The PDK used here is ASAP7 with modified .lib files: the timing, capacitance and power values were changed, while the .lef, .gds and wire RC files are unchanged. All results below are for the modified .lib, and differ from what the original PDK gives.

`src/rtl/dm_defs.sv`:
```
// Shared definitions for the data-memory access unit: FSM states, access
// modes, default timeout and the store lane helpers.
package dm_defs;

  typedef enum logic [1:0] {
    ST_IDLE = 2'd0,
    ST_BUSY = 2'd1,
    ST_DONE = 2'd2
  } dm_state_t;

  localparam logic [2:0] MODE_B  = 3'b000;
  localparam logic [2:0] MODE_H  = 3'b001;
  localparam logic [2:0] MODE_W  = 3'b010;
  localparam logic [2:0] MODE_BU = 3'b100;
  localparam logic [2:0] MODE_HU = 3'b101;

  localparam int DEF_TIMEOUT_CYC = 64;

  // Undefined modes (011/110/111) fall into the word rules everywhere.
  function automatic logic is_aligned(input logic [2:0] mode, input logic [1:0] a);
    case (mode)
      MODE_B, MODE_BU: is_aligned = 1'b1;
      MODE_H, MODE_HU: is_aligned = ~a[0];
      default:         is_aligned = (a == 2'b00);
    endcase
  endfunction

  function automatic logic [3:0] store_strb(input logic [2:0] mode, input logic [1:0] a);
    case (mode)
      MODE_B, MODE_BU: store_strb = 4'b0001 << a;
      MODE_H, MODE_HU: store_strb = 4'b0011 << {a[1], 1'b0};
      default:         store_strb = 4'b1111;
    endcase
  endfunction

  function automatic logic [31:0] store_data(input logic [2:0] mode, input logic [31:0] d);
    case (mode)
      MODE_B, MODE_BU: store_data = {4{d[7:0]}};
      MODE_H, MODE_HU: store_data = {2{d[15:0]}};
      default:         store_data = d;
    endcase
  endfunction

endpackage

```
`src/rtl/mem_access_unit_if.sv`:
```
// Word-wide request/acknowledge bus between the access unit and data memory.
interface mem_access_unit_if;
  logic        bus_req;
  logic        bus_we;
  logic [31:0] bus_addr;
  logic [31:0] bus_wdata;
  logic [3:0]  bus_wstrb;
  logic        bus_ack;
  logic [31:0] bus_rdata;

  modport master (
    output bus_req, bus_we, bus_addr, bus_wdata, bus_wstrb,
    input  bus_ack, bus_rdata
  );

  modport slave (
    input  bus_req, bus_we, bus_addr, bus_wdata, bus_wstrb,
    output bus_ack, bus_rdata
  );
endinterface

```
`src/rtl/dm_load_align.sv`:
```
// Picks the addressed byte/half out of a bus word and sign/zero extends it.
module dm_load_align
  import dm_defs::*;
(
  input  logic [31:0] rdata,
  input  logic [1:0]  addr_lo,
  input  logic [2:0]  mode,
  output logic [31:0] data
);

  logic [7:0]  lane [4];
  logic [7:0]  byte_sel;
  logic [15:0] half_sel;

  for (genvar gi = 0; gi < 4; gi++) begin : g_lane
    assign lane[gi] = rdata[8*gi +: 8];
  end

  always_comb begin
    byte_sel = lane[addr_lo];
    half_sel = addr_lo[1] ? rdata[31:16] : rdata[15:0];
    case (mode)
      MODE_B:  data = {{24{byte_sel[7]}}, byte_sel};
      MODE_BU: data = {24'h0, byte_sel};
      MODE_H:  data = {{16{half_sel[15]}}, half_sel};
      MODE_HU: data = {16'h0, half_sel};
      default: data = rdata;
    endcase
  end

endmodule

```
`src/rtl/mem_access_unit.sv`:
```
// Pipeline data-memory access unit: turns EX/MEM load/store requests into
// single bus transactions, stalling the pipeline until the access finishes.
module mem_access_unit
  import dm_defs::*;
#(
  parameter int TIMEOUT_CYC = DEF_TIMEOUT_CYC
) (
  input  logic              clk,
  input  logic              rst,
  input  logic              dmrd,
  input  logic              dmwe,
  input  logic [2:0]        dmu_mode,
  input  logic [31:0]       dm_addr,
  input  logic [31:0]       dm_data,
  mem_access_unit_if.master bus,
  output logic              stall,
  output logic [31:0]       rd_data,
  output logic              rd_valid,
  output logic              misalign,
  output logic              bus_err
);

  localparam logic [7:0] CNT_LAST = 8'(TIMEOUT_CYC - 1);

  dm_state_t   state_reg, state_next;
  logic [7:0]  cnt_reg;
  logic        bus_req_reg, bus_we_reg;
  logic [31:0] bus_addr_reg, bus_wdata_reg;
  logic [3:0]  bus_wstrb_reg;
  logic        is_load_reg;
  logic [2:0]  mode_reg;
  logic [1:0]  addr_lo_reg;
  logic [31:0] rd_data_reg;
  logic        rd_valid_reg, bus_err_reg;

  logic        req, aligned, accept, timeout;
  logic [31:0] load_data;

  dm_load_align u_load_align (
    .rdata   (bus.bus_rdata),
    .addr_lo (addr_lo_reg),
    .mode    (mode_reg),
    .data    (load_data)
  );

  assign req     = dmrd | dmwe;
  assign aligned = is_aligned(dmu_mode, dm_addr[1:0]);
  assign accept  = (state_reg == ST_IDLE) && req && aligned;
  assign timeout = (cnt_reg == CNT_LAST);

  always_comb begin
    state_next = state_reg;
    case (state_reg)
      ST_IDLE: if (accept) state_next = ST_BUSY;
      ST_BUSY: if (bus.bus_ack || timeout) state_next = ST_DONE;
      ST_DONE: state_next = ST_IDLE;
      default: state_next = ST_IDLE;
    endcase
  end

  // Stall asserts in the request cycle itself so the pipeline never slips past it.
  assign stall    = !rst && (accept || (state_reg == ST_BUSY));
  assign misalign = !rst && (state_reg == ST_IDLE) && req && !aligned;

  always_ff @(posedge clk) begin
    if (rst) begin
      state_reg     <= ST_IDLE;
      cnt_reg       <= '0;
      bus_req_reg   <= 1'b0;
      bus_we_reg    <= 1'b0;
      bus_addr_reg  <= '0;
      bus_wdata_reg <= '0;
      bus_wstrb_reg <= '0;
      is_load_reg   <= 1'b0;
      mode_reg      <= MODE_W;
      addr_lo_reg   <= '0;
      rd_data_reg   <= '0;
      rd_valid_reg  <= 1'b0;
      bus_err_reg   <= 1'b0;
    end else begin
      state_reg    <= state_next;
      rd_valid_reg <= 1'b0;
      bus_err_reg  <= 1'b0;
      case (state_reg)
        ST_IDLE: begin
          if (accept) begin
            // A simultaneous load+store request executes as the store.
            bus_req_reg   <= 1'b1;
            bus_we_reg    <= dmwe;
            bus_addr_reg  <= {dm_addr[31:2], 2'b00};
            bus_wdata_reg <= store_data(dmu_mode, dm_data);
            bus_wstrb_reg <= dmwe ? store_strb(dmu_mode, dm_addr[1:0]) : 4'b0000;
            is_load_reg   <= !dmwe;
            mode_reg      <= dmu_mode;
            addr_lo_reg   <= dm_addr[1:0];
            cnt_reg       <= '0;
          end
        end
        ST_BUSY: begin
          if (bus.bus_ack) begin
            bus_req_reg <= 1'b0;
            if (is_load_reg) begin
              rd_data_reg  <= load_data;
              rd_valid_reg <= 1'b1;
            end
          end else if (timeout) begin
            bus_req_reg <= 1'b0;
            bus_err_reg <= 1'b1;
            rd_data_reg <= '0;
          end else begin
            cnt_reg <= cnt_reg + 8'd1;
          end
        end
        default: ;
      endcase
    end
  end

  assign bus.bus_req   = bus_req_reg;
  assign bus.bus_we    = bus_we_reg;
  assign bus.bus_addr  = bus_addr_reg;
  assign bus.bus_wdata = bus_wdata_reg;
  assign bus.bus_wstrb = bus_wstrb_reg;
  assign rd_data       = rd_data_reg;
  assign rd_valid      = rd_valid_reg;
  assign bus_err       = bus_err_reg;

endmodule

```
`src/flat_wrapper.sv`:
```
// flat-port wrapper written by rule: the top's interface ports become plain ports
module mem_access_unit_flat import dm_defs::*;
#(
  parameter int TIMEOUT_CYC = DEF_TIMEOUT_CYC
)
  (clk, rst, dmrd, dmwe, dmu_mode, dm_addr, dm_data, stall, rd_data, rd_valid, misalign, bus_err, bus_bus_req, bus_bus_we, bus_bus_addr, bus_bus_wdata, bus_bus_wstrb, bus_bus_ack, bus_bus_rdata);
  mem_access_unit_if bus_i ();
  input  logic clk;
  input  logic rst;
  input  logic dmrd;
  input  logic dmwe;
  input  logic [2:0] dmu_mode;
  input  logic [31:0] dm_addr;
  input  logic [31:0] dm_data;
  output logic stall;
  output logic [31:0] rd_data;
  output logic rd_valid;
  output logic misalign;
  output logic bus_err;
  output wire logic [$bits(bus_i.bus_req)-1:0] bus_bus_req;
  output wire logic [$bits(bus_i.bus_we)-1:0] bus_bus_we;
  output wire logic [$bits(bus_i.bus_addr)-1:0] bus_bus_addr;
  output wire logic [$bits(bus_i.bus_wdata)-1:0] bus_bus_wdata;
  output wire logic [$bits(bus_i.bus_wstrb)-1:0] bus_bus_wstrb;
  input wire logic [$bits(bus_i.bus_ack)-1:0] bus_bus_ack;
  input wire logic [$bits(bus_i.bus_rdata)-1:0] bus_bus_rdata;
  assign bus_bus_req = bus_i.bus_req;
  assign bus_bus_we = bus_i.bus_we;
  assign bus_bus_addr = bus_i.bus_addr;
  assign bus_bus_wdata = bus_i.bus_wdata;
  assign bus_bus_wstrb = bus_i.bus_wstrb;
  assign bus_i.bus_ack = bus_bus_ack;
  assign bus_i.bus_rdata = bus_bus_rdata;
  mem_access_unit #(.TIMEOUT_CYC(TIMEOUT_CYC)) u_core (.clk(clk), .rst(rst), .dmrd(dmrd), .dmwe(dmwe), .dmu_mode(dmu_mode), .dm_addr(dm_addr), .dm_data(dm_data), .bus(bus_i), .stall(stall), .rd_data(rd_data), .rd_valid(rd_valid), .misalign(misalign), .bus_err(bus_err));
endmodule
```
`config.mk`:
```
export PLATFORM = asap7
export DESIGN_NAME = mem_access_unit_flat
export DESIGN_NICKNAME = d
export VERILOG_FILES = /design/src/rtl/dm_defs.sv /design/src/rtl/mem_access_unit_if.sv /design/src/rtl/dm_load_align.sv /design/src/rtl/mem_access_unit.sv /design/src/flat_wrapper.sv
export SDC_FILE = /design/constraint.sdc
export NUM_CORES = 1
export LEC_CHECK = 0
export BUFFER_PORTS_ARGS = -buffer_cell BUFx2_ASAP7_75t_R
export CORE_ASPECT_RATIO = 0.75
export CORE_UTILIZATION = 42
export CORNER = WC
export DETAILED_ROUTE_END_ITERATION = 16
export PLACE_DENSITY = 0.66
export SLEW_MARGIN = 20
export SYNTH_ARGS = -nofsm -noshare
export SYNTH_HDL_FRONTEND = slang
export SYNTH_SLANG_ARGS = --single-unit
export WC_NLDM_LIB_FILES = /design/modified/asap7sc7p5t_AO_RVT_SS_nldm_211120.lib /design/modified/asap7sc7p5t_INVBUF_RVT_SS_nldm_220122.lib /design/modified/asap7sc7p5t_OA_RVT_SS_nldm_211120.lib /design/modified/asap7sc7p5t_SIMPLE_RVT_SS_nldm_211120.lib /design/modified/asap7sc7p5t_SEQ_RVT_SS_nldm_220123.lib
```
`constraint.sdc`:
```
# times in ps, capacitances in fF
create_clock -name clk -period 620 [get_ports clk]
set_input_delay 124 -clock clk [delete_from_list [all_inputs] [get_ports clk]]
set_output_delay 124 -clock clk [all_outputs]
set_load 0.5 [all_outputs]
```
`asap7_excerpts/config.mk`:
```
# From asap7/config.mk (excerpt)
# The design's config.mk overrides what is set with ?=.
export DONT_USE_CELLS          = *x1p*_ASAP7* *xp*_ASAP7*
export DONT_USE_CELLS          += SDF* ICG*
export IO_PLACER_H             ?= M4
export IO_PLACER_V             ?= M5
export PLACE_DENSITY ?= 0.60
export MIN_ROUTING_LAYER       ?= M2
export MIN_CLK_ROUTING_LAYER   ?= M4
export MAX_ROUTING_LAYER       ?= M7
```
`asap7_excerpts/tech.lef`:
```
# From asap7/lef/asap7_tech_1x_201209.lef (excerpt)
LAYER M2
  TYPE ROUTING ;
  DIRECTION HORIZONTAL ;
  WIDTH 0.018 ;
  PITCH 0.045 0.036 ;
END M2
LAYER M3
  TYPE ROUTING ;
  DIRECTION VERTICAL ;
  PITCH 0.036 ;
  WIDTH 0.018 ;
END M3
LAYER M4
  TYPE ROUTING ;
  DIRECTION HORIZONTAL ;
  PITCH 0.048 ;
  WIDTH 0.024 ;
END M4
LAYER M5
  TYPE ROUTING ;
  DIRECTION VERTICAL ;
  PITCH 0.048 ;
  WIDTH 0.024 ;
END M5
LAYER M6
  TYPE ROUTING ;
  DIRECTION HORIZONTAL ;
  PITCH 0.064 ;
  WIDTH 0.032 ;
END M6
LAYER M7
  TYPE ROUTING ;
  DIRECTION VERTICAL ;
  PITCH 0.064 ;
  WIDTH 0.032 ;
  TYPE ROUTING ;
  DIRECTION VERTICAL ;
END M7
# From asap7/lef/asap7sc7p5t_28_R_1x_220121a.lef (excerpt)
SITE asap7sc7p5t
  CLASS CORE ;
  SIZE 0.054 BY 0.270 ;
END asap7sc7p5t
```
`asap7_excerpts/setRC.tcl`:
```
# From asap7/setRC.tcl (excerpt)
# Resistance in kohm and capacitance in fF, per um of wire. Final timing uses extracted values instead.
set_layer_rc -layer M2 -resistance 4.62311E-02 -capacitance 1.84542E-01
set_layer_rc -layer M3 -resistance 3.63251E-02 -capacitance 1.53955E-01
set_layer_rc -layer M4 -resistance 2.03083E-02 -capacitance 1.89434E-01
set_layer_rc -layer M5 -resistance 1.93005E-02 -capacitance 1.71593E-01
set_layer_rc -layer M6 -resistance 1.18619E-02 -capacitance 1.76146E-01
set_layer_rc -layer M7 -resistance 1.25311E-02 -capacitance 1.47030E-01
set_wire_rc -signal -resistance 3.23151E-02 -capacitance 1.73323E-01
set_wire_rc -clock -resistance 5.13971E-02 -capacitance 1.44549E-01
```
`asap7_excerpts/modified/cells.lib`:
```
/* Modified .lib (not the original ASAP7 values) */
/* Excerpt of the modified library that the flow read. It holds, for a selection of cell families,
   the type with the most total area after synthesis of the first run. It also covers part of the
   worst setup path after layout of the first run. Delay tables are given for some arcs of that
   path, cut to the rows and columns near its slews and loads. Of an arc's conditions, only those
   that set its delay on the path are kept. The other tables are samples, cut to their first index
   points. Units and nominal conditions, the same in each file, are given once. Other cells,
   attributes and tables are omitted. */
/* /design/modified/asap7sc7p5t_AO_RVT_SS_nldm_211120.lib (modified) */
library (asap7sc7p5t_AO_RVT_SS_nldm_211120) {
  delay_model : table_lookup;
  capacitive_load_unit (1,ff);
  leakage_power_unit : "1pW";
  time_unit : "1ps";
  voltage_unit : "1V";
  nom_voltage : 0.63;
  lu_table_template (delay_template_7x7_x1) {
    variable_1 : input_net_transition;
    variable_2 : total_output_net_capacitance;
  }
  cell (AO21x1_ASAP7_75t_R) {
    area : 0.08748;
    leakage_power () {
      value : 2648.65;
    }
    pin (Y) {
      direction : output;
      function : "(A1 * A2) + (B)";
      timing () {
        related_pin : "A1";
        timing_sense : positive_unate;
        timing_type : combinational;
        cell_rise (delay_template_7x7_x1) {
          index_1 ("5, 10");
          index_2 ("0.72, 1.44, 2.88");
          values ( \
            "36.0597, 43.7329, 57.8701", \
            "37.905, 45.5828, 59.7179" \
          );
        }
      }
    }
    pin (A1) {
      direction : input;
      capacitance : 0.519651;
      rise_capacitance : 0.519651;
      fall_capacitance : 0.512131;
    }
    pin (A2) {
      direction : input;
      capacitance : 0.533535;
      rise_capacitance : 0.533294;
      fall_capacitance : 0.533535;
    }
    pin (B) {
      direction : input;
      capacitance : 0.534432;
      rise_capacitance : 0.530594;
      fall_capacitance : 0.534432;
    }
  }
}
/* /design/modified/asap7sc7p5t_INVBUF_RVT_SS_nldm_220122.lib (modified) */
library (asap7sc7p5t_INVBUF_RVT_SS_nldm_211120) {
  lu_table_template (delay_template_7x7_x1) {
    variable_1 : input_net_transition;
    variable_2 : total_output_net_capacitance;
  }
  power_lut_template (power_template_7x7_x1) {
    variable_1 : input_transition_time;
    variable_2 : total_output_net_capacitance;
  }
  cell (BUFx2_ASAP7_75t_R) {
    area : 0.0729;
    leakage_power () {
      value : 2206.5;
    }
    pin (Y) {
      direction : output;
      function : "A";
    }
    pin (A) {
      direction : input;
      capacitance : 0.46598;
      rise_capacitance : 0.46598;
      fall_capacitance : 0.465865;
    }
  }
  cell (BUFx3_ASAP7_75t_R) {
    area : 0.08748;
    pin (Y) {
      direction : output;
      function : "A";
      timing () {
        related_pin : "A";
        timing_sense : positive_unate;
        timing_type : combinational;
        cell_fall (delay_template_7x7_x1) {
          index_1 ("20, 40");
          index_2 ("1.44, 2.88, 5.76");
          values ( \
            "42.121, 46.8668, 54.7826", \
            "51.8549, 56.5646, 64.5102" \
          );
        }
      }
    }
    pin (A) {
      direction : input;
      capacitance : 0.54069;
      rise_capacitance : 0.540644;
      fall_capacitance : 0.54069;
    }
  }
  cell (INVx1_ASAP7_75t_R) {
    area : 0.04374;
    leakage_power () {
      value : 912.234;
    }
    pin (Y) {
      direction : output;
      function : "!A";
      timing () {
        related_pin : "A";
        timing_sense : negative_unate;
        timing_type : combinational;
        cell_rise (delay_template_7x7_x1) {
          index_1 ("5, 10");
          index_2 ("0.72, 1.44");
          values ( \
            "13.6124, 20.0339", \
            "16.0365, 22.5024" \
          );
        }
      }
      internal_power () {
        related_pin : "A";
        rise_power (power_template_7x7_x1) {
          index_1 ("5, 10, 20");
          index_2 ("0.72, 1.44");
          values ( \
            "0.10259, 0.104174", \
            "0.0996572, 0.101915", \
            "0.0962969, 0.0978576" \
          );
        }
      }
    }
    pin (A) {
      direction : input;
      capacitance : 0.567191;
      rise_capacitance : 0.567191;
      fall_capacitance : 0.56655;
    }
  }
}
/* /design/modified/asap7sc7p5t_OA_RVT_SS_nldm_211120.lib (modified) */
library (asap7sc7p5t_OA_RVT_SS_nldm_211120) {
  lu_table_template (delay_template_7x7_x1) {
    variable_1 : input_net_transition;
    variable_2 : total_output_net_capacitance;
  }
  power_lut_template (power_template_7x7_x1) {
    variable_1 : input_transition_time;
    variable_2 : total_output_net_capacitance;
  }
  cell (OA211x2_ASAP7_75t_R) {
    area : 0.11664;
    leakage_power () {
      value : 2222.27;
    }
    pin (Y) {
      direction : output;
      function : "(A1 * B * C) + (A2 * B * C)";
      timing () {
        related_pin : "B";
        timing_sense : positive_unate;
        timing_type : combinational;
        when : "(A1 * !A2 * C)";
        cell_fall (delay_template_7x7_x1) {
          index_1 ("40, 80");
          index_2 ("1.44, 2.88, 5.76");
          values ( \
            "101.801, 111.944, 127.848", \
            "125.854, 135.941, 151.828" \
          );
        }
      }
      internal_power () {
        related_pin : "C";
        when : "(!A1 * A2 * B)";
        rise_power (power_template_7x7_x1) {
          index_1 ("5, 10, 20");
          index_2 ("1.44, 2.88, 5.76");
          values ( \
            "0.165835, 0.17018, 0.176359", \
            "0.165055, 0.169413, 0.17565", \
            "0.163682, 0.168386, 0.174535" \
          );
        }
      }
    }
    pin (A1) {
      direction : input;
      capacitance : 0.484194;
      rise_capacitance : 0.481558;
      fall_capacitance : 0.484194;
    }
    pin (A2) {
      direction : input;
      capacitance : 0.515101;
      rise_capacitance : 0.515101;
      fall_capacitance : 0.51462;
    }
    pin (B) {
      direction : input;
      capacitance : 0.390488;
      rise_capacitance : 0.390488;
      fall_capacitance : 0.38513;
    }
    pin (C) {
      direction : input;
      capacitance : 0.401417;
      rise_capacitance : 0.401417;
      fall_capacitance : 0.394048;
    }
  }
  cell (OA21x2_ASAP7_75t_R) {
    area : 0.10206;
    pin (Y) {
      direction : output;
      function : "(A1 * B) + (A2 * B)";
      timing () {
        related_pin : "A1";
        timing_sense : positive_unate;
        timing_type : combinational;
        cell_fall (delay_template_7x7_x1) {
          index_1 ("10, 20, 40, 80");
          index_2 ("1.44, 2.88, 5.76");
          values ( \
            "59.3965, 67.7572, 81.4797", \
            "63.0226, 71.4083, 85.1216", \
            "70.5217, 78.8521, 92.5769", \
            "82.6972, 91.5, 105.515" \
          );
        }
      }
      timing () {
        related_pin : "B";
        timing_sense : positive_unate;
        timing_type : combinational;
        when : "(A1 * !A2)";
        cell_fall (delay_template_7x7_x1) {
          index_1 ("40, 80, 160");
          index_2 ("1.44, 2.88, 5.76");
          values ( \
            "58.9629, 66.126, 78.4998", \
            "75.0952, 82.6909, 95.3051", \
            "96.1855, 104.622, 118.029" \
          );
        }
      }
    }
    pin (A1) {
      direction : input;
      capacitance : 0.548915;
      rise_capacitance : 0.543914;
      fall_capacitance : 0.548915;
    }
    pin (A2) {
      direction : input;
      capacitance : 0.580929;
      rise_capacitance : 0.580929;
      fall_capacitance : 0.580095;
    }
    pin (B) {
      direction : input;
      capacitance : 0.568821;
      rise_capacitance : 0.568821;
      fall_capacitance : 0.562335;
    }
  }
}
/* /design/modified/asap7sc7p5t_SIMPLE_RVT_SS_nldm_211120.lib (modified) */
library (asap7sc7p5t_SIMPLE_RVT_SS_nldm_211120) {
  lu_table_template (delay_template_7x7_x1) {
    variable_1 : input_net_transition;
    variable_2 : total_output_net_capacitance;
  }
  cell (AND2x2_ASAP7_75t_R) {
    area : 0.08748;
    leakage_power () {
      value : 4720.18;
    }
    pin (Y) {
      direction : output;
      function : "(A * B)";
      timing () {
        related_pin : "A";
        timing_sense : positive_unate;
        timing_type : combinational;
        cell_rise (delay_template_7x7_x1) {
          index_1 ("5, 10");
          index_2 ("1.44, 2.88");
          values ( \
            "39.0976, 46.9371", \
            "41.0678, 48.9035" \
          );
        }
      }
    }
    pin (A) {
      direction : input;
      capacitance : 0.478821;
      rise_capacitance : 0.478821;
      fall_capacitance : 0.467755;
    }
    pin (B) {
      direction : input;
      capacitance : 0.524715;
      rise_capacitance : 0.52418;
      fall_capacitance : 0.524715;
    }
  }
  cell (NAND2x1_ASAP7_75t_R) {
    area : 0.08748;
    leakage_power () {
      value : 2009.2;
    }
    pin (Y) {
      direction : output;
      function : "(!A) + (!B)";
      timing () {
        related_pin : "A";
        timing_sense : negative_unate;
        timing_type : combinational;
        cell_rise (delay_template_7x7_x1) {
          index_1 ("5, 10, 20");
          index_2 ("0.72, 1.44, 2.88");
          values ( \
            "27.0222, 35.5906, 52.3663", \
            "29.9904, 38.6323, 55.4776", \
            "36.3767, 44.9662, 61.8121" \
          );
        }
      }
    }
    pin (A) {
      direction : input;
      capacitance : 1.03589;
      rise_capacitance : 1.03589;
      fall_capacitance : 0.99951;
    }
    pin (B) {
      direction : input;
      capacitance : 1.03538;
      rise_capacitance : 1.03527;
      fall_capacitance : 1.03538;
    }
  }
  cell (NOR2x1_ASAP7_75t_R) {
    area : 0.08748;
    leakage_power () {
      value : 2339.88;
    }
    pin (Y) {
      direction : output;
      function : "(!A * !B)";
      timing () {
        related_pin : "A";
        timing_sense : negative_unate;
        timing_type : combinational;
        cell_rise (delay_template_7x7_x1) {
          index_1 ("5, 10, 20");
          index_2 ("0.72, 1.44");
          values ( \
            "21.6143, 28.8219", \
            "24.144, 31.4052", \
            "28.5234, 35.8388" \
          );
        }
      }
    }
    pin (A) {
      direction : input;
      capacitance : 0.864989;
      rise_capacitance : 0.840045;
      fall_capacitance : 0.864989;
    }
    pin (B) {
      direction : input;
      capacitance : 0.879202;
      rise_capacitance : 0.879202;
      fall_capacitance : 0.877617;
    }
  }
  cell (OR2x2_ASAP7_75t_R) {
    area : 0.08748;
    leakage_power () {
      value : 2137.34;
    }
    pin (Y) {
      direction : output;
      function : "(A) + (B)";
      timing () {
        related_pin : "A";
        timing_sense : positive_unate;
        timing_type : combinational;
        cell_rise (delay_template_7x7_x1) {
          index_1 ("5, 10");
          index_2 ("1.44, 2.88");
          values ( \
            "29.1552, 35.0856", \
            "31.2598, 37.1846" \
          );
        }
      }
    }
    pin (A) {
      direction : input;
      capacitance : 0.373697;
      rise_capacitance : 0.367068;
      fall_capacitance : 0.373697;
    }
    pin (B) {
      direction : input;
      capacitance : 0.384589;
      rise_capacitance : 0.384589;
      fall_capacitance : 0.383794;
    }
  }
  cell (TIELOx1_ASAP7_75t_R) {
    area : 0.04374;
    leakage_power () {
      value : 2.07358;
    }
    pin (L) {
      direction : output;
      function : "0";
    }
  }
}
/* /design/modified/asap7sc7p5t_SEQ_RVT_SS_nldm_220123.lib (modified) */
library (asap7sc7p5t_SEQ_RVT_SS_nldm_220123) {
  lu_table_template (delay_template_7x7) {
    variable_1 : input_net_transition;
    variable_2 : total_output_net_capacitance;
  }
  power_lut_template (passive_power_template_7x1) {
    variable_1 : input_transition_time;
  }
  cell (DFFHQNx1_ASAP7_75t_R) {
    area : 0.2916;
    leakage_power () {
      value : 4407.54;
    }
    pin (QN) {
      direction : output;
      function : "IQN";
      timing () {
        related_pin : "CLK";
        timing_sense : non_unate;
        timing_type : rising_edge;
        cell_fall (delay_template_7x7) {
          index_1 ("10, 20, 40");
          index_2 ("1.44, 2.88, 5.76");
          values ( \
            "98.0345, 114.267, 137.883", \
            "102.522, 118.743, 142.368", \
            "110.988, 127.213, 150.842" \
          );
        }
      }
    }
    pin (CLK) {
      direction : input;
      capacitance : 0.522566;
      rise_capacitance : 0.522483;
      fall_capacitance : 0.522566;
      internal_power () {
        when : "(!D * !QN)";
        fall_power (passive_power_template_7x1) {
          index_1 ("5, 10, 20");
          values ( \
            "0.550588, 0.548023, 0.543024" \
          );
        }
      }
    }
    pin (D) {
      direction : input;
      capacitance : 0.613929;
      rise_capacitance : 0.613929;
      fall_capacitance : 0.606829;
    }
    ff (IQN,IQNN) {
      clocked_on : "CLK";
      next_state : "!D";
    }
  }
}
```
The following results are with the modified .lib, not the original.
Word-level counts from Yosys, hierarchy flattened
Cells that the tools add are included.

word-level totals
  register bits after elaboration = 118
  output and inout port bits = 106
  bits of input ports = 104

cells by class
  shift operators = 2
  bitwise gates (word level) = 5
  $add $sub $neg = 1
  muxes and demuxes = 25
  equal/unequal tests = 14
  reduce and logical (&&, ||, !) cells = 26
  order comparisons = 1

operators with widths
  cell                                                    number
  one-hot mux 32 bit (4 select lines)                     1
  2-to-1 mux 32 bit                                       3
  one-hot mux 32 bit (2 select lines)                     1
  2-to-1 mux 8 bit                                        5
  binary-select mux 8 bit (select 2 bit)                  1
  2-to-1 mux 16 bit                                       1
  one-hot mux 8 bit (2 select lines)                      1
  == test 3 bit (second input constant)                   4
  adder 8 x 1 -> 8 bit (second input constant)            1
  == test 8 x 6 -> 1 bit (second input constant)          1
  one-hot mux 4 bit (2 select lines)                      1
  == test 3 x 1 -> 1 bit (second input constant)          2
  logical AND 1 bit                                       6
  logical NOT 3 bit                                       2
  inequality test 2 x 1 -> 1 bit (second input constant)  3
  AND reduction 3 bit                                     2
  OR reduction 3 bit                                      2
  2-to-1 mux 1 bit                                        5
  logical NOT 2 bit                                       2
  2-to-1 mux 2 bit                                        2
  2-to-1 mux 4 bit                                        1
  inequality test 2 bit (second input constant)           2
  one-hot mux 1 bit (2 select lines)                      2
  one-hot mux 2 bit (2 select lines)                      1
  other kinds (14)                                        22

Depth between registers and ports, before layout
Gate-level depths: netlist of the first run.

  depth in word-level cells = 7
  depth in mapped cells = 8
  mapped depth without buffers = 5

Modules after synthesis
A second synthesis of the first run with hierarchy kept.

unflattened totals
  cell total of the unflattened synthesis = 657
  area, all modules = 84.389 um^2

by module, submodules not included
  module           cells an instance  instances  area each (um^2)
  mem_access_unit  574                1          74.693
  dm_load_align    83                 1          9.696

Worst setup path before layout of the first run
Ideal clock, no wire load.

  path type = register to register
  start point = reg u_core.state_reg[1]
  end point = reg u_core.cnt_reg[4]
  setup slack = 29.7 ps
  cell stages (with the launch flop) = 7
  buffers on the path = 1
  library setup time = 35.5 ps
  clock period less this slack = 590.3 ps
  arrival time = 554.8 ps
  cells stage by stage = DFFHQNx1 -> OA211x2 -> OAI21x1 -> OA21x2 -> AO21x1 -> AO32x1 -> BUFx3

on the way
  longest elaborated chain between the ends = 5

RTL lines
  element                                   RTL line                                      text
  start, declared                           mem_access_unit.sv:25                         dm_state_t state_reg, state_next;
  start signal, assigned                    mem_access_unit.sv:81                         state_reg <= state_next;
  logical NOT 2 bit                         mem_access_unit.sv:48, mem_access_unit.sv:84
  logical AND 1 bit (2 in a row)            mem_access_unit.sv:48                         assign accept = (state_reg == ST_IDLE) && req && aligned;
  inequality test 2 x 1 -> 1 bit (no line)  --
  AND reduction 4 bit (no line)             --
  end signal, assigned                      mem_access_unit.sv:111                        cnt_reg <= cnt_reg + 8'd1;
  end, declared                             mem_access_unit.sv:26                         logic [7:0] cnt_reg;

Parallel ways exist; a longest one is shown, timed or not.
A chain may end at the register's enable or synchronous reset.

Worst setup path after layout of the first run
  start point = reg u_core.state_reg[0]
  end point = out stall

on the way
  longest elaborated chain between the ends = 5

RTL lines
  element                         RTL line               text
  logical NOT 2 bit               mem_access_unit.sv:48
  logical AND 1 bit (2 in a row)  mem_access_unit.sv:48
  logical OR 1 bit (*)            mem_access_unit.sv:62  assign stall = !rst && (accept || (state_reg == ST_BUSY));
  logical AND 1 bit (*)           mem_access_unit.sv:62
  end, declared                   flat_wrapper.sv:15     output logic stall;

Mark *: on every way between the ends. The rest lies on a longest branch, timed or not.

The excerpt's cells in the synthesized netlist of the first run
instances and area
  library cell                   number  area (um^2)
  DFFHQNx1                       118     34.409
  OA211x2                        85      9.914
  INVx1                          139     6.080
  OR2x2                          54      4.724
  AO21x1                         39      3.412
  AND2x2                         35      3.062
  OA21x2                         28      2.858
  BUFx2                          35      2.552
  NAND2x1                        27      2.362
  BUFx3                          12      1.050
  NOR2x1                         8       0.700
  TIELOx1                        1       0.044
  types not in the excerpt (20)  117     15.353
  all cells                      698     86.518

Cell delays on the worst setup path of the routed design of the first run
Loads are pin plus wire capacitance. Wire resistance can move a delay away from a plain table lookup.

start of the path
  path type = register to output
  launch clock arrival = 175.7 ps

arc by arc
  library cell  arc        edge in and out  input wire delay (ps)  slew at the input (ps)  output load (fF)  cell delay (ps)
  DFFHQNx1      CLK -> QN  rise -> fall     0.0                    34.1                    2.06              115.4
  OA211x2       B -> Y     fall -> fall     0.2                    58.7                    2.45              120.1
  OA21x2        B -> Y     fall -> fall     0.2                    46.7                    1.50              62.0
  OA21x2        A1 -> Y    fall -> fall     0.1                    30.9                    1.44              67.0
  BUFx3         A -> Y     fall -> fall     0.2                    28.0                    0.69              43.6

at the end point
  arrival time = 584.4 ps
  required time = 496.0 ps
  setup slack = -88.4 ps

The following results are with the modified .lib, not the original.
==> flow_metrics.py, run 1 <==
metrics = {
    "setup_path": {
        "path_depth": 4,
        "cp-start-kind": "register",
        "crit_top_cell": "OA21x2",
        "reg2reg_slack_ps": -13,
        "crit_buf_inv": 1,
        "crit_path_end_kind": "output port",
        "rr_endpoint": "u_core.rd_data[13]",
        "cp_top_family": "compound AO/OA/AOI/OAI gates",
        "arrival_ps": 584,
        "path_class": "reg2out",
        "crit_required_ps": 496,
        "ff2ff_path_depth": 5,
        "r2r_start": "u_core.addr_lo_reg[1]",
        "max_stage_delay_ps": 120,
        "worstPathCellList": "OA211x2, OA21x2, OA21x2, BUFx3",
        "cpMaxStageDelayCell": "OA211x2",
        "cp_max_fo": 3,
    },
    "clock_tree": {
        "cts-root-buf": "BUFx4",
        "cts_buffers": 17,
        "cts.clk_slew.worst_paths_ps": 34,
        "cts_max_level": 4,
        "clock_latency_ps": 176,
        "clockBufferDepth": 2,
        "tritoncts": "built",
        "numClockSinks": 118,
    },
    "detailed_routing": {
        "routedWlPerCell_microns": 2.06,
        "wl_m2_microns": 863,
        "drtAntennaViolNets": 0,
        "vias": 6910,
        "routed_via_density": 6.81,
        "wl_m3_microns": 838,
        "drt_iter0_drc": 154,
        "drc": 0,
        "wl_mm": 2.09,
        "wl_m4_microns": 253,
        "firstDrtPassIters": 4,
    },
    "logic_synthesis": {
        "syn_area_sq_um": 86.5,
        "synth.most_common_cell": "INVx1",
        "synth-main-ff-cell": "DFFHQNx1",
        "syn_inst": 698,
        "ys_seq_area_frac": 0.398,
        "synth-warning-count": 1,
        "synthDominantCellAreaShare": 0.398,
        "async_reset_ff_frac": 0,
        "synth.ff_latch_count": 118,
        "synth_top_cell_by_area": "DFFHQNx1",
        "yosysUniqueCellTypes": 32,
        "ys_top_cells_by_area": "DFFHQNx1 40%, OA211x2 11%, INVx1 7.0%",
        "synth_common_cells": "139 x INVx1, 118 x DFFHQNx1, 85 x OA211x2",
        "syn_avg_cell_area_sq_um": 0.124,
    },
    "floorplanning": {
        "die_h_microns": 14.4,
        "core_area_sq_um": 201,
        "row_count": 45,
        "io_pins": 210,
        "die_w_microns": 18.6,
        "start_util": 0.431,
        "die-area_sq_um": 268,
    },
    "job": {
        "timing.max_cap.violations": 0,
    },
    "global_routing": {
        "grt_use_total": 0.0935,
        "grt_pass1_wl_mm": 3.19,
        "grt_max_degree": 60,
        "gr-total-overflow": 0,
        "grt_pass1_vias": 6315,
    },
    "timing": {
        "rsz0062_at_grt": "yes",
        "report.final.slew_viol_count": 0,
        "post-route-min-period_ps": 708,
        "worstMarginPinSlew_ps": 198,
        "tns_ps": -246,
        "slew_headroom": 0.382,
        "clock.fmax_mhz": 1410,
        "whs_ps": 10.8,
        "setup_slack_ps": -88.4,
        "post-route-period-util": 1.14,
        "setup_viol": 9,
        "final.setup_skew_ps": 10.8,
        "hold_viol_final": 0,
    },
    "power_and_ir_drop": {
        "intPower_uw": 411,
        "max-vdd-ir-drop_uv": 2980,
        "p_clk_frac": 0.357,
        "seqPwrFrac": 0.438,
        "p_sw_uw": 144,
        "pwr-share-comb": 0.205,
        "fin_total_pwr_uw": 557,
        "switching_share": 0.259,
        "p_leak_nw": 1810,
        "p_per_area_mw_per_mm2": 5130,
    },
    "place": {
        "io_buffers": 207,
        "post_dp_cell_area_sq_um": 102,
        "globalplace.congestion": 0.578,
        "dp_hpwl_mm": 1.55,
    },
    "min_path": {
        "min_to": "u_core.cnt_reg[0]",
        "min_path_cells": 2,
        "hp-start": "rst",
        "min_path_type": "in2reg",
    },
    "run_status": {
        "violations": "setup timing",
        "status": "complete, but fails checks",
    },
    "final_layout": {
        "syn_to_final_growth_pct": 25.5,
        "design_area_sq_um": 109,
        "multi_input_area_sq_um": 40.8,
        "diodes": 0,
        "seqCellArea_sq_um": 34.4,
        "fill_cells": 1106,
        "final_util": 0.541,
        "final_nets": 1015,
        "drive_above_1_share": 0.527,
    },
}
-- timing repair --
item                                    CTS  global route
endpoints found under the setup margin    9            25
hold endpoints to repair                  0             4
gates resized for setup                   5             5
setup buffers                             2             2
cloned                                    0             1
hold buffers                              0             4
pin swaps                                10             1
-- area by class of cell --
class                           count  area share
Clock buffer                       18      0.0329
Clock inverter                     14      0.0152
Inverter                          139      0.0564
Multi-Input combinational cell    384       0.375
Sequential cell                   118       0.317
Tap cell                           90      0.0242
Tie cell                            2    0.000805
Timing Repair Buffer              249       0.179
-- cells in the final DEF (no fill, tap or decap), types with 7 or more instances in the layout --
cell type / Yosys / layout
BUFx10: 0 / 18
OA211x2: 85 / 85
AO32x1: 7 / 7
BUFx3: 12 / 29
OA21x2: 28 / 28
INVx1: 139 / 137
OR3x1: 12 / 12
AO22x1: 12 / 12
AOI21x1: 16 / 16
NOR2x1: 8 / 8
DFFHQNx1: 118 / 118
BUFx2: 35 / 209
BUFx6f: 5 / 9
AND2x2: 35 / 35
NAND2x1: 27 / 27
OAI22x1: 31 / 31
OAI21x1: 7 / 7
OR2x2: 54 / 54
OR4x1: 7 / 7
AO21x1: 39 / 39
-- cells by family (layout without fill, tap and decap cells) --
| group | count (synthesis) | after routing | share of synthesized area |
|---|---|---|---|
| AO/OA/AOI/OAI | 228 | 228 | 0.304 |
| buffers and inverters | 195 | 420 | 0.131 |
| AND/OR/NAND/NOR | 156 | 156 | 0.167 |
| flip-flops | 118 | 118 | 0.398 |
| other | 1 | 2 | 0.000506 |
-- worst reg2reg max path, delay by kind of cell, from the launching register on --
| family | cells | stage delay (ps) |
|---|---|---|
| AND/OR/NAND/NOR | 2 | 174 |
| AO/OA/AOI/OAI | 3 | 277 |
| flip-flops | 1 | 141 |
-- worst max-delay path by stage --
stage	startpoint	end	slack, ps
3_3_place_gp	bus_bus_rdata[7]	u_core.rd_data[11]	-7
5_1_grt	u_core.state_reg[0]	stall	-116
2_1_floorplan	u_core.state_reg[1]	u_core.cnt_reg[4]	30
6_report	u_core.state_reg[0]	stall	-88
3_5_place_dp	bus_bus_rdata[15]	u_core.rd_data[14]	-9
4_1_cts	u_core.state_reg[0]	stall	-113
-- power groups by stage --
stage          Clock [mW]  Sequential (mW)  Combinational (mW)
2_1_floorplan           0            0.251              0.0829
3_3_place_gp            0            0.252               0.113
3_5_place_dp            0            0.252               0.112
4_1_cts             0.201            0.244               0.114
5_1_grt             0.207            0.244               0.120
6_report            0.199            0.244               0.114
-- metrics by stage --
stage / std cells / setup WS, ps
after global routing: 1014 / -116
after floorplan: 699 / 29.7
after CTS: 1007 / -113
after detailed placement: 973 / -9.28
after global placement: 973 / -6.53
final: 1014 / -88.4
-- layer usage --
metal  GRT usage  share of wire
M2         0.221           0.41
M3         0.150           0.40
M4        0.0576           0.12
M5        0.0383          0.063
M6             0              0
M7             0              0
(Power assumes the default switching activity.)
==> run 2: changes to the inputs <==
--- a/config.mk
+++ b/config.mk
@@ -6,11 +6,13 @@
 export NUM_CORES = 1
 export LEC_CHECK = 0
 export BUFFER_PORTS_ARGS = -buffer_cell BUFx2_ASAP7_75t_R
+export CELL_PAD_IN_SITES_DETAIL_PLACEMENT = 1
+export CELL_PAD_IN_SITES_GLOBAL_PLACEMENT = 2
 export CORE_ASPECT_RATIO = 0.75
-export CORE_UTILIZATION = 42
+export CORE_UTILIZATION = 32
 export CORNER = WC
 export DETAILED_ROUTE_END_ITERATION = 16
-export PLACE_DENSITY = 0.66
+export PLACE_DENSITY = 0.79
 export SLEW_MARGIN = 20
 export SYNTH_ARGS = -nofsm -noshare
 export SYNTH_HDL_FRONTEND = slang
==> constraint.sdc (replaced) <==
# times in ps, capacitances in fF
create_clock -name clk -period 620 [get_ports clk]
set_input_delay 186 -clock clk [delete_from_list [all_inputs] [get_ports clk]]
set_output_delay 186 -clock clk [all_outputs]
set_load 0.5 [all_outputs]
The following results are with the modified .lib, not the original.
==> flow_metrics.py, run 2 (same netlist as run 1, synthesis figures left out) <==
metrics = {
    "detailed_routing": {
        "wl_m4_microns": 262,
        "wl_m2_microns": 994,
        "routedWlPerCell_microns": 2.26,
        "wl_m3_microns": 965,
        "drtAntennaViolNets": 0,
        "vias": 7054,
        "routed_via_density": 6.77,
        "drt_iter0_drc": 140,
        "wl_mm": 2.36,
        "drc": 0,
        "firstDrtPassIters": 3,
    },
    "timing": {
        "worstMarginPinSlew_ps": 183,
        "post-route-min-period_ps": 756,
        "tns_ps": -311,
        "hold_viol_final": 0,
        "setup_slack_ps": -136,
        "report.final.slew_viol_count": 0,
        "whs_ps": 74.1,
        "post-route-period-util": 1.22,
        "final.setup_skew_ps": 12.0,
        "slew_headroom": 0.427,
        "rsz0062_at_grt": "yes",
        "clock.fmax_mhz": 1320,
        "setup_viol": 9,
    },
    "clock_tree": {
        "cts_max_level": 4,
        "clockBufferDepth": 2,
        "numClockSinks": 118,
        "hold_buffers": 0,
        "tritoncts": "built",
        "cts-root-buf": "BUFx4",
        "clock_latency_ps": 178,
        "cts.clk_slew.worst_paths_ps": 32,
        "cts_buffers": 17,
    },
    "final_layout": {
        "fill_cells": 1758,
        "final_nets": 1029,
        "multi_input_area_sq_um": 40.8,
        "final_cell_mix": "205 x BUFx2, 136 x INVx1, 117 x DFFHQNx1",
        "seqCellArea_sq_um": 34.4,
        "final_common_cell": "BUFx2",
        "drive_above_1_share": 0.536,
        "syn_to_final_growth_pct": 27.6,
        "diodes": 0,
    },
    "floorplanning": {
        "io_pins": 210,
        "start_util": 0.325,
        "die_h_microns": 16.2,
        "die_w_microns": 21.0,
        "row_count": 52,
        "die-area_sq_um": 341,
        "core_area_sq_um": 266,
    },
    "setup_path": {
        "reg2reg_slack_ps": -11,
        "crit_path_end_kind": "output port",
        "crit_required_ps": 434,
        "crit_top_cell": "OA21x2",
        "worstPathCellList": "OA211x2, OA21x2, OA21x2, BUFx3",
        "max_stage_delay_ps": 120,
        "path_class": "reg2out",
        "arrival_ps": 570,
        "cp_max_fo": 3,
        "cp-start-kind": "register",
        "cpMaxStageDelayCell": "OA211x2",
    },
    "job": {
        "timing.max_cap.violations": 0,
    },
    "power_and_ir_drop": {
        "p_leak_nw": 1850,
        "p_per_area_mw_per_mm2": 5080,
        "fin_total_pwr_uw": 561,
        "max-vdd-ir-drop_uv": 2060,
    },
    "global_routing": {
        "grt_max_degree": 43,
        "gr-total-overflow": 0,
        "grt_pass1_vias": 6887,
        "grt_pass1_wl_mm": 3.61,
        "grt_use_total": 0.0850,
    },
    "place": {
        "io_buffers": 207,
        "dp_hpwl_mm": 1.79,
        "globalplace.congestion": 0.553,
        "pre_cts_slack_ps": -80.3,
    },
    "min_path": {
        "min_path_type": "in2reg",
    },
    "run_status": {
        "status": "complete, but fails checks",
        "violations": "setup timing",
    },
}
run 2: cell types whose count changed in the layout (fill, tap and decap cells not counted), sizes merged:
cell | previous run | this run
INV | 152 | 148
BUF | 267 | 286
CKINVDC | 1 | 0
run 2: routing by layer:
metal / global-route usage / up-vias / share of wire
M2: 0.198 / 3711 / 0.42
M3: 0.143 / 409 / 0.41
M5: 0.0330 / 2 / 0.056
M7: 0 / - / 0
M1: - / 2783 / -
M4: 0.0466 / 149 / 0.11
M6: 0 / 0 / 0
run 2: final cells by class:
type | instances | share of cell area
Clock buffer | 23 | 0.0384
Clock inverter | 9 | 0.00687
Inverter | 139 | 0.0557
Multi-Input combinational cell | 384 | 0.369
Sequential cell | 118 | 0.312
Tap cell | 104 | 0.0275
Tie cell | 2 | 0.000792
Timing Repair Buffer | 263 | 0.190
run 2: final timing paths:
path                                             from            endpoint  depth (start not counted)
worst min register to register     u_core.rd_data[24]  u_core.rd_data[24]                          1
worst max register to register  u_core.addr_lo_reg[1]  u_core.rd_data[13]                          5
worst min-delay path                 bus_bus_rdata[2]   u_core.rd_data[2]                          3
worst max-delay path              u_core.state_reg[1]               stall                          4
run 2: power by group:
part	total [mW]	internal, mW	leakage, nW	switching (mW)
clock network	0.199	0.118	117	0.0811
registers	0.244	0.238	446	0.00518
logic	0.118	0.0673	1290	0.0495
total	0.561	0.424	1850	0.136
run 2: critical path, delay by kind of cell, from the launching register on:
| kind | cells | cell delay (ps) |
|---|---|---|
| flip-flops | 1 | 107 |
| AO/OA/AOI/OAI | 3 | 243 |
| buffers and inverters | 1 | 42 |
run 2: what timing repair did:
action,in CTS,in global routing
resized for setup,3,4
endpoints found under the setup margin,13,26
setup buffers,4,0
endpoints found under the hold margin,0,0
pin swaps,13,11
gates cloned,0,1
run 2: stage by stage:
step           instance area (sq um)  std cells   util
2_1_floorplan                   86.7        699      -
3_3_place_gp                     105       1005  0.394
3_5_place_dp                     105       1005  0.394
4_1_cts                          110       1041  0.414
5_1_grt                          110       1042  0.415
6_report                         110       1042  0.415
==> run 3: changes to the inputs <==
--- a/config.mk
+++ b/config.mk
@@ -13,6 +13,7 @@
 export CORNER = WC
 export DETAILED_ROUTE_END_ITERATION = 16
 export PLACE_DENSITY = 0.79
+export RECOVER_POWER = 25
 export SLEW_MARGIN = 20
 export SYNTH_ARGS = -nofsm -noshare
 export SYNTH_HDL_FRONTEND = slang
The following results are with the modified .lib, not the original.
==> flow_metrics.py, run 3 (same netlist as run 1, synthesis figures left out) <==
metrics = {
    "timing": {
        "rsz0062_at_grt": "yes",
        "slew_headroom": 0.299,
        "post-route-min-period_ps": 756,
        "hold_viol_final": 0,
        "tns_ps": -743,
        "setup_viol": 36,
        "post-route-period-util": 1.22,
        "report.final.slew_viol_count": 0,
        "worstMarginPinSlew_ps": 224,
        "setup_slack_ps": -136,
        "clock.fmax_mhz": 1320,
        "final.setup_skew_ps": 12.0,
    },
    "final_layout": {
        "final_util": 0.414,
        "diodes": 0,
        "final_common_cell": "BUFx2",
        "drive_above_1_share": 0.535,
        "instances_no_fill": 1042,
        "final_nets": 1029,
        "final_cell_mix": "208 x BUFx2, 136 x INVx1, 117 x DFFHQNx1",
        "syn_to_final_growth_pct": 27.2,
    },
    "clock_tree": {
        "cts.clk_slew.worst_paths_ps": 32,
        "tritoncts": "built",
        "numClockSinks": 118,
        "cts_buffers": 17,
        "clockBufferDepth": 2,
        "cts_max_level": 4,
        "cts-root-buf": "BUFx4",
        "clock_latency_ps": 178,
        "hold_buffers": 0,
    },
    "run_status": {
        "violations": "setup timing",
        "status": "complete, but fails checks",
    },
    "global_routing": {
        "gr-total-overflow": 0,
        "busiest_layer": "M2",
        "grt_pass1_vias": 6887,
        "grt_pass1_wl_mm": 3.61,
        "use_m4": 0.0466,
        "grt_use_total": 0.0850,
        "use_m2": 0.198,
        "grt_max_degree": 43,
        "grtUsagem3": 0.143,
    },
    "setup_path": {
        "path_class": "reg2out",
        "cp_max_fo": 3,
        "reg2reg_slack_ps": -29,
        "ff2ff_path_depth": 6,
        "crit_path_end_kind": "output port",
        "crit_required_ps": 434,
        "arrival_ps": 570,
        "r2r_start": "u_core.state_reg[1]",
        "rr_endpoint": "u_core.bus.bus_wdata[14]",
        "cp-start-kind": "register",
    },
    "power_and_ir_drop": {
        "max-vdd-ir-drop_uv": 2060,
        "fin_total_pwr_uw": 561,
        "p_leak_nw": 1840,
        "p_per_area_mw_per_mm2": 5100,
    },
    "detailed_routing": {
        "vias": 7046,
        "drc": 0,
        "wl_mm": 2.35,
        "drt_iter0_drc": 141,
        "routedWlPerCell_microns": 2.26,
        "drtAntennaViolNets": 0,
        "firstDrtPassIters": 3,
        "routed_via_density": 6.76,
    },
    "min_path": {
        "min_path_cells": 3,
        "min_to": "u_core.rd_data[2]",
        "hp-start": "bus_bus_rdata[2]",
        "min_path_type": "in2reg",
    },
    "place": {
        "io_buffers": 207,
        "globalplace.congestion": 0.553,
        "dp_hpwl_mm": 1.79,
        "dp_cells": 1005,
    },
    "floorplanning": {
        "start_util": 0.325,
        "die_w_microns": 21.0,
        "die-area_sq_um": 341,
        "row_count": 52,
        "io_pins": 210,
        "die_h_microns": 16.2,
        "core_area_sq_um": 266,
    },
    "job": {
        "timing.max_cap.violations": 0,
    },
}
## run 3: cell count changes in the layout (fill, tap and decap cells not counted)
cell | before | now
BUFx3 | 42 | 41
AND5x1 | 1 | 2
AND5x2 | 1 | 0
BUFx6f | 16 | 14
BUFx2 | 205 | 208
## run 3: how the worst max path moves through the flow
| stage | start | endpoint | cells past startpoint |
|---|---|---|---|
| final | u_core.state_reg[1] | stall | 4 |
| after global routing | u_core.state_reg[1] | stall | 4 |
| after CTS | u_core.state_reg[0] | stall | 4 |
| after detailed placement | bus_bus_rdata[7] | u_core.rd_data[13] | 6 |
| after global placement | bus_bus_rdata[7] | u_core.rd_data[10] | 6 |
| after floorplan | dmwe | stall | 4 |
## run 3: area by class of cell
cell class / count / area (sq um)
multi-input cells: 384 / 40.6
inverters: 139 / 6.15
repair buffers: 263 / 20.8
clock inverters: 9 / 0.758
fillers: 1760 / 156
clock buffers: 23 / 4.24
flip-flops and latches: 118 / 34.4
well taps: 104 / 3.03
tie cells: 2 / 0.0875
## run 3: critical path, cell delays in order, from the launching register on
cell and delay, ps:
DFFHQNx1 107, OA211x2 120, OA21x2 62, OA21x2 61, BUFx3 42
## run 3: what timing repair did
item | in CTS | in global routing
pin swaps | 13 | 11
endpoints found under the setup margin | 13 | 26
gates cloned | 0 | 1
gates resized for setup | 3 | 4
setup buffers | 4 | 0
## run 3: power breakdown
part,total (mW),switching (mW),internal [mW],leakage (nW)
combinational,0.118,0.0493,0.0671,1280
clock,0.199,0.0812,0.118,117
sequential,0.244,0.00517,0.238,446
total,0.561,0.136,0.423,1840
## run 3: per-layer routing
metal | wire length (microns) | share of wire
M7 | 0 | 0
M5 | 133 | 0.057
M4 | 267 | 0.11
M3 | 960 | 0.41
M2 | 990 | 0.42
M6 | 0 | 0
## run 3: through the flow
stage,setup slack (ps),hold WS (ps),cell area (sq um)
6_report,-136,74.0,110
3_5_place_dp,-80.3,107,105
2_1_floorplan,-23.8,103,86.7
5_1_grt,-162,63.6,110
3_3_place_gp,-73.3,106,105
4_1_cts,-150,67.1,110
